`config.mk`:
```
export PLATFORM = asap7
export DESIGN_NAME = ann_layer_sequencer
export DESIGN_NICKNAME = d
export VERILOG_FILES = /design/src/rtl/ann_ctrl_pkg.sv /design/src/rtl/ann_addr_counter.sv /design/src/rtl/ann_layer_sequencer.sv
export SDC_FILE = /design/constraint.sdc
export NUM_CORES = 1
export LEC_CHECK = 0
export ABC_AREA = 1
export BUFFER_PORTS_ARGS = -buffer_cell BUFx2_ASAP7_75t_R
export CORE_AREA = 1.2 1.2 8 8.2
export CORNER = TC
export DETAILED_ROUTE_END_ITERATION = 12
export DIE_AREA = 0 0 9.2 9.4
export PLACE_DENSITY = 0.87
export SETUP_SLACK_MARGIN = 5.0
export SLEW_MARGIN = 20
export SYNTH_ARGS = -nofsm -noshare
export SYNTH_HDL_FRONTEND = slang
export SYNTH_SLANG_ARGS = --single-unit
```
`constraint.sdc`:
```
# times in ps, capacitances in fF
create_clock -name clk -period 350 [get_ports clk]
set_input_delay 35 -clock clk [delete_from_list [all_inputs] [get_ports clk]]
set_output_delay 35 -clock clk [all_outputs]
set_load 2 [all_outputs]
```
`src/rtl/ann_ctrl_pkg.sv`:
```
// Shared types and constants for the FC classifier layer sequencer.
// Holds the controller state encoding, the default layer lengths and the class-index width.
package ann_ctrl_pkg;

    typedef enum logic [2:0] {
        IDLE,
        CLR,
        ACC,
        DRAIN,
        RELU,
        ARGMAX,
        DONE
    } state_t;

    localparam int NUM_LAYERS  = 3;
    localparam int K_WIDTH     = 2;
    localparam int DEF_N_L1    = 400;
    localparam int DEF_N_L2    = 120;
    localparam int DEF_N_L3    = 84;
    localparam int LAYER_LEN [NUM_LAYERS] = '{DEF_N_L1, DEF_N_L2, DEF_N_L3};
    localparam int CLASS_WIDTH = 4;

    function automatic int max_len(input int a, input int b, input int c);
        int m;
        m = (a > b) ? a : b;
        return (m > c) ? m : c;
    endfunction

endpackage

```
`src/rtl/ann_addr_counter.sv`:
```
// Weight-address up-counter with sync clear, enable and a programmable terminal count.
// The tc flag is registered alongside the count so it always describes the current address.
module ann_addr_counter #(
    parameter int ADDR_WIDTH = 9
) (
    input  logic                  clk,
    input  logic                  reset,
    input  logic                  clear,
    input  logic                  enable,
    input  logic [ADDR_WIDTH-1:0] last,
    output logic [ADDR_WIDTH-1:0] count,
    output logic                  tc
);

    logic [ADDR_WIDTH-1:0] count_reg;
    logic [ADDR_WIDTH-1:0] count_next;
    logic                  tc_reg;

    // Saturate at the terminal count so the address can never run past the layer.
    always_comb begin
        count_next = count_reg;
        if (clear) begin
            count_next = '0;
        end else if (enable && !tc_reg) begin
            count_next = count_reg + ADDR_WIDTH'(1);
        end
    end

    always_ff @(posedge clk or posedge reset) begin
        if (reset) begin
            count_reg <= '0;
            tc_reg    <= 1'b0;
        end else begin
            count_reg <= count_next;
            tc_reg    <= (count_next == last);
        end
    end

    assign count = count_reg;
    assign tc    = tc_reg;

endmodule

```
`src/rtl/ann_layer_sequencer.sv`:
```
// Start/done controller for the 400->120->84->10 classifier: sequences the three layers on a
// shared weight-address bus, drives accumulate/ReLU enables and resets, and captures the argmax.
module ann_layer_sequencer
    import ann_ctrl_pkg::*;
#(
    parameter int N_L1        = ann_ctrl_pkg::DEF_N_L1,
    parameter int N_L2        = ann_ctrl_pkg::DEF_N_L2,
    parameter int N_L3        = ann_ctrl_pkg::DEF_N_L3,
    parameter int ADDR_WIDTH  = 9,
    parameter int CLASS_WIDTH = ann_ctrl_pkg::CLASS_WIDTH
) (
    input  logic                   clk,
    input  logic                   reset,
    input  logic                   start,
    input  logic                   abort,
    input  logic [CLASS_WIDTH-1:0] class_in,
    output logic [ADDR_WIDTH-1:0]  address,
    output logic                   rst_layer,
    output logic                   rst_relu,
    output logic [2:0]             en_layer,
    output logic [1:0]             en_relu,
    output logic                   busy,
    output logic                   done,
    output logic [CLASS_WIDTH-1:0] class_out
);

    generate
        if ((1 << ADDR_WIDTH) < max_len(N_L1, N_L2, N_L3)) begin : g_addr_width_check
            $error("ADDR_WIDTH too small for the longest layer");
        end
    endgenerate

    state_t               state_reg;
    state_t               state_next;
    logic [K_WIDTH-1:0]   k_reg;
    logic [K_WIDTH-1:0]   k_next;
    logic                 abort_hit;
    logic                 tc;
    logic                 cnt_clear;
    logic                 cnt_enable;
    logic [ADDR_WIDTH-1:0] last_addr;

    logic                 layer_on;
    logic                 relu_on;
    logic [2:0]           en_layer_next;
    logic [1:0]           en_relu_next;

    logic                 rst_layer_reg;
    logic                 rst_relu_reg;
    logic [2:0]           en_layer_reg;
    logic [1:0]           en_relu_reg;
    logic                 busy_reg;
    logic                 done_reg;
    logic [CLASS_WIDTH-1:0] class_out_reg;

    always_comb begin
        state_next = state_reg;
        k_next     = k_reg;
        abort_hit  = 1'b0;
        case (state_reg)
            IDLE:    if (start && !abort) state_next = CLR;
            CLR: begin
                state_next = ACC;
                k_next     = '0;
            end
            ACC:     if (tc) state_next = DRAIN;
            DRAIN:   state_next = (k_reg < K_WIDTH'(NUM_LAYERS - 1)) ? RELU : ARGMAX;
            RELU: begin
                state_next = ACC;
                k_next     = k_reg + K_WIDTH'(1);
            end
            ARGMAX:  state_next = DONE;
            DONE:    state_next = IDLE;
            default: state_next = IDLE;
        endcase
        // The result capture in DONE wins over a late abort.
        if (abort && (state_reg != IDLE) && (state_reg != DONE)) begin
            state_next = IDLE;
            abort_hit  = 1'b1;
        end
    end

    always_comb begin
        case (k_next)
            2'd0:    last_addr = ADDR_WIDTH'(N_L1 - 1);
            2'd1:    last_addr = ADDR_WIDTH'(N_L2 - 1);
            default: last_addr = ADDR_WIDTH'(N_L3 - 1);
        endcase
    end

    assign cnt_clear  = (state_next == IDLE) || (state_next == CLR) || (state_next == RELU);
    assign cnt_enable = (state_reg == ACC) && (state_next == ACC);

    ann_addr_counter #(
        .ADDR_WIDTH(ADDR_WIDTH)
    ) u_addr_counter (
        .clk    (clk),
        .reset  (reset),
        .clear  (cnt_clear),
        .enable (cnt_enable),
        .last   (last_addr),
        .count  (address),
        .tc     (tc)
    );

    // Outputs are decoded from the upcoming state so they appear registered with it.
    assign layer_on = (state_next == ACC) || (state_next == DRAIN);
    assign relu_on  = (state_next == RELU);

    genvar gi;
    generate
        for (gi = 0; gi < NUM_LAYERS; gi++) begin : g_en_layer
            assign en_layer_next[gi] = layer_on && (k_next == K_WIDTH'(gi));
        end
        for (gi = 0; gi < NUM_LAYERS - 1; gi++) begin : g_en_relu
            assign en_relu_next[gi] = relu_on && (k_next == K_WIDTH'(gi));
        end
    endgenerate

    always_ff @(posedge clk or posedge reset) begin
        if (reset) begin
            state_reg     <= IDLE;
            k_reg         <= '0;
            rst_layer_reg <= 1'b0;
            rst_relu_reg  <= 1'b0;
            en_layer_reg  <= '0;
            en_relu_reg   <= '0;
            busy_reg      <= 1'b0;
            done_reg      <= 1'b0;
            class_out_reg <= '0;
        end else begin
            state_reg     <= state_next;
            k_reg         <= k_next;
            rst_layer_reg <= (state_next == CLR) || abort_hit;
            rst_relu_reg  <= (state_next == CLR);
            en_layer_reg  <= en_layer_next;
            en_relu_reg   <= en_relu_next;
            busy_reg      <= (state_next != IDLE);
            done_reg      <= (state_next == DONE);
            if (state_next == DONE) begin
                class_out_reg <= class_in;
            end
        end
    end

    assign rst_layer = rst_layer_reg;
    assign rst_relu  = rst_relu_reg;
    assign en_layer  = en_layer_reg;
    assign en_relu   = en_relu_reg;
    assign busy      = busy_reg;
    assign done      = done_reg;
    assign class_out = class_out_reg;

endmodule
```
After elaboration in Yosys (flattened, before gate mapping):

Cells that the tools add are included.

* add/subtract/negate cells: 2
* $lt $le $gt $ge: 1
* eq/ne operators: 14
* multiplexer cells: 10
* reductions and logical operators: 22

Operator list (count)
* 9-bit 2-to-1 mux: 2
* 9-bit one-hot mux with 2 select lines: 1
* 3-bit one-hot mux with 5 select lines: 1
* 3-bit by 2-bit == test with 1-bit output, second input constant: 4
* 3-bit == test, second input constant: 4
* 1-bit logical AND: 10
* 9-bit by 1-bit adder with 9-bit output, second input constant: 1
* 9-bit == test: 1
* 3-bit 2-to-1 mux: 3
* 3-bit by 1-bit == test with 1-bit output, second input constant: 2
* 3-bit zero test: 2
* 3-bit nonzero test: 2
* 1-bit logical OR: 4
* 2-bit one-hot mux with 2 select lines: 1
* 3-bit inequality test, second input constant: 1
* 2-bit by 1-bit adder with 2-bit output, second input constant: 1
* 2-bit by 1-bit == test with 1-bit output, second input constant: 1
* 2-bit == test, second input constant: 1
* 1-bit zero test: 2
* 2-bit zero test: 1
* 2-bit < comparator, second input constant: 1
* 1-bit 2-to-1 mux: 2
* 2-bit OR reduction: 1

* register bits after elaboration: 28
* input port bits: 8

Longest topological paths before layout:

Gate-level depths: netlist of the first run.

* word-level depth: 11
* gate-level depth with buffers: 13
* mapped depth without buffers: 11

Cells and area by module:

From an unflattened synthesis of the first run, not the netlist that was laid out.

* cells, all modules: 235
* area total of the unflattened synthesis: 31.114 µm²

Modules (own cells, without submodules)
* ann_addr_counter: instances 1, cells an instance 123, area each 15.659 µm², sequential area each 3.791 µm²
* ann_layer_sequencer: instances 1, cells an instance 112, area each 15.455 µm², sequential area each 6.823 µm²

Worst setup path before layout of the first run:

No wires, ideal clock.

* path type: register to register
* start: register state_reg[2]
* end: register u_addr_counter.tc_reg (netlist: u_addr_counter.tc)
* arrival: 279.6 ps
* required time: 330.1 ps
* path slack: 50.5 ps
* stages on the path, launching flop included: 12
* path buffers: 2
* period minus slack after synthesis: 299.5 ps
* cells stage by stage: DFFASRHQNx1 -> BUFx12f -> NAND3x2 -> INVx1 -> NOR2x2 -> AOI211x1 -> BUFx6f -> NAND3x1 -> XOR2x2 -> NOR2x1 -> NAND2x1 -> NOR2x1

* cells in the longest elaborated chain, start to end: 10

Ends and longest elaborated chain
* start, declared: RTL line ann_layer_sequencer.sv:33 `state_t state_reg;`
* start signal, assigned: RTL line ann_layer_sequencer.sv:132 `state_reg <= state_next;`
* 3-bit == test, or another cell as far along: RTL line ann_layer_sequencer.sv:60 `case (state_reg)`
* 2-bit OR reduction (no source line) or 1-bit logical AND (tied branches)
* 3-bit one-hot mux with 5 select lines or 1-bit logical AND (tied branches): RTL line ann_layer_sequencer.sv:60, ann_layer_sequencer.sv:77
* 3-bit 2-to-1 mux: RTL line ann_layer_sequencer.sv:77 `if (abort && (state_reg != IDLE) && (state_reg != DONE)) begin`
* 3-bit by 2-bit == test with 1-bit output: RTL line ann_layer_sequencer.sv:92 `assign cnt_enable = (state_reg == ACC) && (state_next == ACC);`
* 1-bit logical AND: RTL line ann_layer_sequencer.sv:92
* 1-bit logical AND: RTL line ann_addr_counter.sv:24 `end else if (enable && !tc_reg) begin`
* 9-bit 2-to-1 mux: RTL line ann_addr_counter.sv:24
* 9-bit 2-to-1 mux: RTL line ann_addr_counter.sv:22 `if (clear) begin`
* 9-bit == test *: RTL line ann_addr_counter.sv:35 `tc_reg <= (count_next == last);`
* end signal, assigned: RTL line ann_addr_counter.sv:35
* end, declared: RTL line ann_addr_counter.sv:17 `logic tc_reg;`

Every way passes the cells marked *; elsewhere a longest branch is shown, timed or not.
A chain may end at the register's enable or synchronous reset.

Worst setup path after layout of the first run:

* start: register state_reg[2]
* end: register u_addr_counter.tc_reg (netlist: u_addr_counter.tc)

* cells in the longest elaborated chain, start to end: 10

Ends and longest elaborated chain
* 3-bit == test, or another cell as far along: RTL line ann_layer_sequencer.sv:60
* 2-bit OR reduction (no source line) or 1-bit logical AND (tied branches)
* 3-bit one-hot mux with 5 select lines or 1-bit logical AND (tied branches): RTL line ann_layer_sequencer.sv:60, ann_layer_sequencer.sv:77
* 3-bit 2-to-1 mux: RTL line ann_layer_sequencer.sv:77
* 3-bit by 2-bit == test with 1-bit output: RTL line ann_layer_sequencer.sv:92
* 1-bit logical AND: RTL line ann_layer_sequencer.sv:92
* 1-bit logical AND: RTL line ann_addr_counter.sv:24
* 9-bit 2-to-1 mux: RTL line ann_addr_counter.sv:24
* 9-bit 2-to-1 mux *: RTL line ann_addr_counter.sv:22
* net u_addr_counter.count_next[6]: RTL line ann_addr_counter.sv:16 `logic [ADDR_WIDTH-1:0] count_next;`
* 9-bit == test *: RTL line ann_addr_counter.sv:35

Mark *: on every way through the listed nets, which the timed path passes. The rest lies on a longest branch.

==> run_results.csv, run 1 <==
group,metric,value,unit
critical_path,crit_path_max_fanout,7,
final_layout,layout.cells.most_common_list,"INVx1_ASAP7_75t_R, BUFx2_ASAP7_75t_R, DFFASRHQNx1_ASAP7_75t_R, TIEHIx1_ASAP7_75t_R, NOR2x1_ASAP7_75t_R",
sta,slew_headroom,74.7,%
final_layout,layout_net_count,257,
detailed_routing,m3WireLength,208,µm
sta,finalMaxSlewViolations,0,
floorplan,chipWidth,9.20,µm
global_route,globalRoute.totalOverflow,0,
sta,fin_skew,6.04,ps
detailed_routing,dr_wl_m4,27,µm
critical_path,worstPathArrival,372,ps
floorplan,initial_utilization,55.3,%
detailed_routing,avgRoutedWirePerCell,1.36,µm
yosys,avgSynthCellArea,0.138,µm²
floorplan,fp-row-count,25,
final_layout,total_area_of_sequential_cells,10.6,µm²
floorplan,floorplan.die_area,86.5,µm²
critical_path,required,392,ps
yosys,synth_top_flop_cell,"DFFASRHQNx1_ASAP7_75t_R",
detailed_routing,drt-pass1-iter-count,3,
critical_path,critical_path.endpoint_type,"flop",
sta,final-setup-viol-count,0,
sta,min_period,330,ps
global_route,grt_pass1_vias,1589,
critical_path,path_cells,"BUFx3 -> INVx5 -> NAND2x2 -> OAI21x1 -> NOR2x2 -> AOI211x1 -> BUFx3 -> AND2x2 -> NAND2x1 -> NOR2x1 -> AOI21x1 -> NOR2x1",
yosys,synthesis.yosys.warnings,1,
clock_network,clk_pin_slew,51,ps
power_and_ir_drop,cellLeakagePower,21.8,nW
sta,achievable-frequency,3.03,GHz
final_layout,post_route_cells_drive_above_1_share,28.6,%
sta,setup_repair_after_global_routing_missed_its_margin,"no",
sta,tightestPinTransition,80.9,ps
placed_design,dpl.hpwl,322,µm
power_and_ir_drop,pwr_density_cell,9850,mW/mm²
global_route,grt_max_degree,29,
worst_hold_path,min-delay-path-class,"in -> async",
yosys,synth.ff_latch_count,28,
final_layout,largest_register_ff_count,9,
final_layout,synthesis_to_layout_area_growth,21.5,%
sta,ratio_of_final_minimum_period_to_clock_period,94.2,%
sta,timing.setup.tns,0,ps
sta,number_of_hold_violations_in_the_final_report,0,
final_layout,multi_input_comb_area,11.9,µm²
yosys,synth_area,25.2,µm²
detailed_routing,detail-route-antenna-nets,0,
detailed_routing,detailed_route_iter0_violations,22,
floorplan,die_height,9.40,µm
job,max_cap_viol_count,0,
detailed_routing,post_drt_via_cell_ratio,5.37,
final_layout,final_core_utilization,67.2,%
placed_design,finalWeightedCongestion,0.519,
critical_path,critPathTopFamily,"simple AND/OR/NAND/NOR gates",
detailed_routing,post-route-drc-count,0,
clock_network,cts.root.buffer_cell,"BUFx2_ASAP7_75t_R",
global_route,grt_pass1_wl,695,µm
detailed_routing,routedLengthm2,158,µm
critical_path,critPathBufInv,3,
clock_network,clock_tree.htree_level_count,1,
detailed_routing,vias,1599,
final_layout,layout.filler_cells,248,
global_route,grt_usage,6.10,%
critical_path,timing.critical_path.slowest_stage_cell,"DFFASRHQNx1_ASAP7_75t_R",
clock_network,insertion_delay,52,ps
yosys,netlist-cell-type-count,30,
clock_network,clock_path_buffers,2,
floorplan,placeableCoreArea,45.6,µm²
placed_design,placement_setup_slack,16.6,ps
critical_path,timing.setup.critical_path_class,"reg -> reg",
critical_path,startpoint_type,"flop",
clock_network,numClockSinks,28,
sta,setup_slack,20.4,ps
critical_path,r2r_setup_slk,20,ps
yosys,netlist_instances,183,
critical_path,worst_r2r_path_cells,12,
detailed_routing,detail_route.wirelength,405,µm
floorplan,boundaryPins,30,
critical_path,slowest_delay,65,ps
status,status,"complete, no violations",
clock_network,numCtsBuffers,3,
yosys,ys_async_sr_fraction,100,%
placed_design,port_buffers,29,
final_layout,ant_diodes,0,
power_and_ir_drop,power.ir.vdd_worst,2.71,mV
critical_path,path_depth,12,
clock_network,cts_tree,"built",
yosys,ys_seq_area_share,42.1,%
[Yosys cell counts (all sizes together), types with 2 or more instances]
master | n | area share [%]
AO21 | 5 | 1.7
AOI21 | 7 | 3.2
OAI21 | 11 | 5.1
OR2 | 2 | 0.69
OR3 | 2 | 0.69
INV | 40 | 7.2
NOR3 | 3 | 1.9
XOR2 | 6 | 3.8
AND3 | 6 | 2.1
NOR2 | 28 | 11
NAND2 | 19 | 7.3
AND2 | 4 | 1.4
NAND3 | 7 | 5.0
DFFASRHQN | 28 | 42
BUF | 8 | 4.0
[tightest hold or removal path: cells and delay by family]
family | cells | cell delay [ps]
buf+inv | 3 | 65
[worst paths after layout]
kind | startpoint | endpoint
worst max-delay path | state_reg[2] | u_addr_counter.tc
worst max register to register | state_reg[2] | u_addr_counter.tc
max in group asynchronous | reset | busy
worst min register to register | u_addr_counter.count[3] | u_addr_counter.count[3]
min in group clk | start | rst_relu
worst min-delay path | reset | u_addr_counter.count[4]
[power breakdown]
group          leakage, nW  internal [mW]  switching [mW]  total (mW)
Combinational         17.2         0.0612           0.102       0.163
Sequential            4.34         0.0905         0.00894      0.0994
Clock                0.281         0.0102          0.0289      0.0391
Total                 21.8          0.162           0.140       0.302
[per-stage QoR]
| step | cells | area, µm² | hold WS (ps) | power (mW) |
|---|---|---|---|---|
| after floorplan | 210 | 26.4 | 40.5 | 0.245 |
| after global placement | 285 | 29.3 | 60.4 | 0.258 |
| after detailed placement | 285 | 29.3 | 60.6 | 0.260 |
| after CTS | 294 | 29.9 | 6.76 | 0.299 |
| after global routing | 298 | 30.6 | 5.45 | 0.315 |
| final | 298 | 30.6 | 5.11 | 0.302 |
[timing repair]
item | CTS | global route
setup buffers | 0 | 1
setup endpoints to repair | 0 | 1
gates resized for setup | 0 | 1
hold buffers | 5 | 1
hold endpoints to repair | 5 | 8
[final cells by class]
type,instances,share of cell area (%)
clock buffers,3,0.714
clock inverters,1,0.238
inverters,40,5.95
multi-input cells,106,38.8
flip-flops and latches,28,34.7
well taps,50,4.76
tie cells,28,4.00
repair buffers,42,10.9
[routing by layer]
metal / share of wire [%] / GRT usage (%)
M6: 0 / 0
M2: 39 / 12.7
M7: 0 / 0
M3: 51 / 13.3
M4: 6.7 / 1.90
M5: 2.5 / 1.58
[cell families after synthesis]
logic type | count (synthesis) | share of synthesized area (%)
AND/OR/NAND/NOR | 74 | 31.0
buffers and inverters | 48 | 11.3
flip-flops | 28 | 42.1
AO/OA/AOI/OAI | 26 | 11.6
XOR/XNOR | 6 | 3.82
other | 1 | 0.174
(Power assumes the default switching activity.)
==> inputs of run 2 (changes only) <==
CELL_PAD_IN_SITES_DETAIL_PLACEMENT = 0   (was not set)
CELL_PAD_IN_SITES_GLOBAL_PLACEMENT = 1   (was not set)
CORE_AREA = 1.2 1.2 8.8 9   (was 1.2 1.2 8 8.2)
DIE_AREA = 0 0 10 10.2   (was 0 0 9.2 9.4)
clock period = 370 ps   (was 350 ps; I/O delays follow)
==> run_results.csv, run 2 (synthesis results as in run 1) <==
group,metric,value,unit
sta,slew_headroom,71.8,%
final_layout,layout.cells.most_common_list,"BUFx2_ASAP7_75t_R, INVx1_ASAP7_75t_R, DFFASRHQNx1_ASAP7_75t_R, TIEHIx1_ASAP7_75t_R, NOR2x1_ASAP7_75t_R",
detailed_routing,post_drt_via_cell_ratio,5.30,
final_layout,ant_diodes,0,
critical_path,critPathBufInv,1,
floorplan,placeableCoreArea,56.7,µm²
floorplan,chipWidth,10,µm
placed_design,port_buffers,29,
critical_path,startpoint_type,"flop",
clock_network,numClockSinks,28,
global_route,gr-usage-m3,10.8,%
final_layout,layout_net_count,257,
detailed_routing,detail_route.wirelength,404,µm
critical_path,path_cells,"NOR2x1 -> NAND2x1 -> NOR2x1 -> NOR2x1 -> AOI211x1 -> BUFx3 -> NAND3x1 -> XOR2x2 -> NOR2x1 -> NAND2x1 -> NOR2x1",
placed_design,placed_area,29.5,µm²
global_route,grt_pass1_wl,686,µm
clock_network,cts.root.buffer_cell,"BUFx2_ASAP7_75t_R",
critical_path,timing.critical_path.slowest_stage_cell,"DFFASRHQNx1_ASAP7_75t_R",
power_and_ir_drop,power.ir.vdd_worst,2.63,mV
detailed_routing,detail-route-antenna-nets,0,
worst_hold_path,hold_path.startpoint,"start",
job,max_cap_viol_count,0,
placed_design,dpl.hpwl,325,µm
sta,min_period,350,ps
sta,number_of_hold_violations_in_the_final_report,0,
final_layout,post_route_cells_drive_above_1_share,28.2,%
critical_path,critical_path.endpoint_type,"flop",
floorplan,fp-row-count,28,
detailed_routing,drt-pass1-iter-count,2,
critical_path,crit_path_max_fanout,9,
final_layout,largest_register_ff_count,9,
floorplan,boundaryPins,30,
global_route,globalRoute.totalOverflow,0,
detailed_routing,avgRoutedWirePerCell,1.33,µm
sta,final-setup-viol-count,0,
status,status,"complete, no violations",
detailed_routing,detailed_route_iter0_violations,34,
clock_network,clock_path_buffers,2,
clock_network,cts_tree,"built",
final_layout,synthesis_to_layout_area_growth,21.2,%
clock_network,post_cts_resize_count,0,
sta,tightestPinTransition,90.3,ps
critical_path,setup.worst_path.start,"state_reg[0]",
final_layout,layout.cells.most_common,"BUFx2_ASAP7_75t_R",
final_layout,layout.cell_area.non_filler,30.6,µm²
critical_path,slowest_delay,103,ps
global_route,grt_max_degree,29,
critical_path,critPathTopFamily,"simple AND/OR/NAND/NOR gates",
clock_network,insertion_delay,55,ps
critical_path,required,409,ps
global_route,grt_pass1_vias,1562,
sta,setup_repair_after_global_routing_missed_its_margin,"no",
detailed_routing,vias,1611,
clock_network,clk_pin_slew,52,ps
power_and_ir_drop,post-layout-total-power,0.284,mW
global_route,grt_usage,5.19,%
critical_path,worstPathArrival,389,ps
clock_network,numCtsBuffers,3,
power_and_ir_drop,cellLeakagePower,21.5,nW
global_route,gr-usage-m2,11.2,%
global_route,busiest_layer_in_global_routing,"M2",
critical_path,cpMostUsedCell,"NOR2x1_ASAP7_75t_R",
sta,fin_skew,6.68,ps
floorplan,die_height,10.2,µm
critical_path,timing.setup.critical_path_class,"reg -> reg",
power_and_ir_drop,pwr_density_cell,9280,mW/mm²
clock_network,clock_tree.htree_level_count,1,
floorplan,floorplan.die_area,102,µm²
critical_path,crit-reg2reg-launch,"state_reg[0]",
floorplan,initial_utilization,44.4,%
sta,finalMaxSlewViolations,0,
global_route,gr_util_m4,1.04,%
sta,timing.setup.tns,0,ps
worst_hold_path,min-delay-path-class,"in -> reg",
placed_design,finalWeightedCongestion,0.522,
sta,ratio_of_final_minimum_period_to_clock_period,94.5,%
sta,achievable-frequency,2.86,GHz
detailed_routing,post-route-drc-count,0,
-- run 2: layout make-up --
type,instances,area (µm²)
fill,318,26.2
multi-input combinational,106,11.7
sequential,28,10.6
timing repair buffer,42,3.27
inverter,40,1.82
tap,56,1.63
tie,28,1.22
clock buffer,3,0.219
clock inverter,1,0.0729
-- run 2: what timing repair did --
action / CTS / global route
hold endpoints to repair: 5 / 2
hold buffers: 5 / 2
setup buffers: 0 / 0
-- run 2: tightest hold or removal path: stages --
cell	delay [ps]
BUFx2_ASAP7_75t_R	16
NAND2x1_ASAP7_75t_R	14
NOR2x2_ASAP7_75t_R	15
-- run 2: worst paths after layout --
path,endpoint,slack [ps],cells after the start
min in group asynchronous,en_layer[1],11,4
min reg2reg,u_addr_counter.count[3],71,1
min,rst_relu,8,3
max,u_addr_counter.tc,20,11
max in group asynchronous,u_addr_counter.count[1],303,5
max reg2reg,u_addr_counter.tc,20,11
-- run 2: stage by stage --
step,worst slack [ps],cells,hold WS [ps],util [%]
CTS,20.0,300,7.09,53.1
global route,6.32,304,6.19,53.9
detailed placement,32.3,291,62.1,51.9
floorplan,70.5,210,42.5,-
global placement,30.0,291,61.6,51.9
finish,20.2,304,7.97,53.9
-- run 2: where the power goes --
group | switching (mW) | internal, mW
Combinational | 0.0900 | 0.0561
Sequential | 0.0138 | 0.0856
Clock | 0.0285 | 0.00968
-- run 2: metal layers --
metal  wire [µm]  vias up
M6             0        0
M4            17       26
M5            20        0
M1             -      654
M2           158      868
M7             0        -
M3           207       63
==> inputs of run 3 (changes only) <==
RECOVER_POWER = 50   (was not set)
==> run_results.csv, run 3 (synthesis results as in run 1) <==
group,metric,value,unit
status,status,"complete, no violations",
final_layout,post_route_cells_drive_above_1_share,27.8,%
worst_hold_path,min-delay-path-class,"in -> async",
detailed_routing,detail_route.wirelength,403,µm
sta,final-setup-viol-count,0,
critical_path,critPathTopFamily,"simple AND/OR/NAND/NOR gates",
clock_network,numClockSinks,28,
critical_path,critical_path.endpoint_type,"flop",
final_layout,layout_net_count,257,
clock_network,numCtsBuffers,3,
power_and_ir_drop,cellLeakagePower,21.2,nW
clock_network,clock_tree.htree_level_count,1,
critical_path,crit_path_max_fanout,9,
sta,setup_slack,19.7,ps
final_layout,largest_register_ff_count,9,
critical_path,required,409,ps
power_and_ir_drop,power.ir.vdd_worst,2.58,mV
critical_path,startpoint_type,"flop",
detailed_routing,avgRoutedWirePerCell,1.33,µm
final_layout,ant_diodes,0,
floorplan,die_height,10.2,µm
floorplan,initial_utilization,44.4,%
sta,timing.setup.tns,0,ps
global_route,grt_max_degree,29,
final_layout,final_core_utilization,53.5,%
critical_path,timing.setup.critical_path_class,"reg -> reg",
final_layout,layout.cells.most_common_list,"BUFx2_ASAP7_75t_R, INVx1_ASAP7_75t_R, DFFASRHQNx1_ASAP7_75t_R, TIEHIx1_ASAP7_75t_R, NOR2x1_ASAP7_75t_R",
detailed_routing,post-route-drc-count,0,
clock_network,clock_path_buffers,2,
sta,ratio_of_final_minimum_period_to_clock_period,94.7,%
clock_network,clk_pin_slew,52,ps
final_layout,synthesis_to_layout_area_growth,20.4,%
sta,finalMaxSlewViolations,0,
job,max_cap_viol_count,0,
floorplan,floorplan.die_area,102,µm²
sta,achievable-frequency,2.85,GHz
global_route,globalRoute.totalOverflow,0,
clock_network,insertion_delay,55,ps
floorplan,placeableCoreArea,56.7,µm²
sta,setup_repair_after_global_routing_missed_its_margin,"no",
critical_path,r2r_setup_slk,20,ps
floorplan,fp-row-count,28,
critical_path,worstPathArrival,389,ps
critical_path,path_cells,"NOR2x1 -> NAND2x1 -> NOR2x1 -> NOR2x1 -> AOI211x1 -> BUFx3 -> NAND3x1 -> XOR2x2 -> NOR2x1 -> NAND2x1 -> NOR2x1",
detailed_routing,post_drt_via_cell_ratio,5.34,
detailed_routing,detail-route-antenna-nets,0,
detailed_routing,detailed_route_iter0_violations,27,
sta,slew_headroom,71.6,%
clock_network,cts_tree,"built",
power_and_ir_drop,pwr_density_cell,9290,mW/mm²
detailed_routing,vias,1622,
sta,number_of_hold_violations_in_the_final_report,0,
global_route,grt_pass1_wl,686,µm
detailed_routing,drt-pass1-iter-count,2,
sta,fin_skew,6.78,ps
final_layout,layout.cells.most_common,"BUFx2_ASAP7_75t_R",
critical_path,cpMostUsedCell,"NOR2x1_ASAP7_75t_R",
clock_network,cts.root.buffer_cell,"BUFx2_ASAP7_75t_R",
placed_design,placement_setup_slack,32.3,ps
placed_design,port_buffers,29,
floorplan,boundaryPins,30,
final_layout,layout.filler_cells,323,
sta,min_period,350,ps
sta,tightestPinTransition,90.9,ps
critical_path,timing.critical_path.slowest_stage_cell,"DFFASRHQNx1_ASAP7_75t_R",
placed_design,dpl.hpwl,325,µm
global_route,grt_pass1_vias,1562,
global_route,grt_usage,5.19,%
placed_design,finalWeightedCongestion,0.522,
critical_path,critPathBufInv,1,
floorplan,chipWidth,10,µm
critical_path,slowest_delay,103,ps
-- run 3: cell types whose count changed in the layout (fill, tap and decap cells not counted) --
cell,delta
NOR2x1_ASAP7_75t_R,+1
NOR2x2_ASAP7_75t_R,-1
BUFx2_ASAP7_75t_R,+2
BUFx6f_ASAP7_75t_R,-2
-- run 3: area by class of cell --
| type | instances | area, µm² | share of cell area (%) |
|---|---|---|---|
| clock buffer | 3 | 0.219 | 0.720 |
| sequential | 28 | 10.6 | 35.0 |
| tap | 56 | 1.63 | 5.38 |
| inverter | 40 | 1.82 | 6.00 |
| tie | 28 | 1.22 | 4.03 |
| timing repair buffer | 42 | 3.12 | 10.3 |
| clock inverter | 1 | 0.0729 | 0.240 |
| multi-input combinational | 106 | 11.6 | 38.4 |
-- run 3: worst paths after layout --
kind | cells after the start | endpoint | startpoint
max in group asynchronous | 5 | u_addr_counter.count[2] | reset
min in group clk | 3 | rst_relu | start
hold / removal | 4 | en_layer[1] | reset
hold reg to reg | 1 | u_addr_counter.count[3] | u_addr_counter.count[3]
setup reg to reg | 11 | u_addr_counter.tc | state_reg[0]
setup / recovery | 11 | u_addr_counter.tc | state_reg[0]
-- run 3: layer usage --
metal	vias up	GRT usage [%]	routed length (µm)	part of all wire (%)
M7	-	0	0	0
M6	0	0	0	0
M5	0	2.08	20	5.0
M4	26	1.04	21	5.2
M3	74	10.8	206	51
M2	868	11.2	154	38
M1	654	-	-	-
-- run 3: power by group --
part / switching [mW] / total (mW) / internal [mW]
logic: 0.0889 / 0.144 / 0.0555
registers: 0.0138 / 0.0994 / 0.0856
clock network: 0.0284 / 0.0381 / 0.00967
total: 0.131 / 0.282 / 0.151
-- run 3: worst reg2reg max path, stage delays in order, from the launching register on --
cell                     delay, ps
DFFASRHQNx1_ASAP7_75t_R        103
NOR2x1_ASAP7_75t_R              37
NAND2x1_ASAP7_75t_R             19
NOR2x1_ASAP7_75t_R              16
NOR2x1_ASAP7_75t_R              14
AOI211x1_ASAP7_75t_R            17
BUFx3_ASAP7_75t_R               33
NAND3x1_ASAP7_75t_R             29
XOR2x2_ASAP7_75t_R              32
NOR2x1_ASAP7_75t_R              13
NAND2x1_ASAP7_75t_R             11
NOR2x1_ASAP7_75t_R              10
-- run 3: through the flow --
step / instance area [µm²] / cells / total power [mW] / hold WS, ps
after floorplan: 26.4 / 210 / 0.232 / 42.5
after global placement: 29.5 / 291 / 0.247 / 61.6
after detailed placement: 29.5 / 291 / 0.247 / 62.1
after CTS: 30.1 / 300 / 0.285 / 7.09
after global routing: 30.4 / 304 / 0.295 / 6.16
final: 30.4 / 304 / 0.282 / 7.49
-- run 3: timing repair --
| item | in CTS | in global routing |
|---|---|---|
| resized for setup | 0 | 0 |
| endpoints found under the hold margin | 5 | 2 |
| hold buffers | 5 | 2 |
| setup buffers | 0 | 0 |
| endpoints found under the setup margin | 0 | 0 |
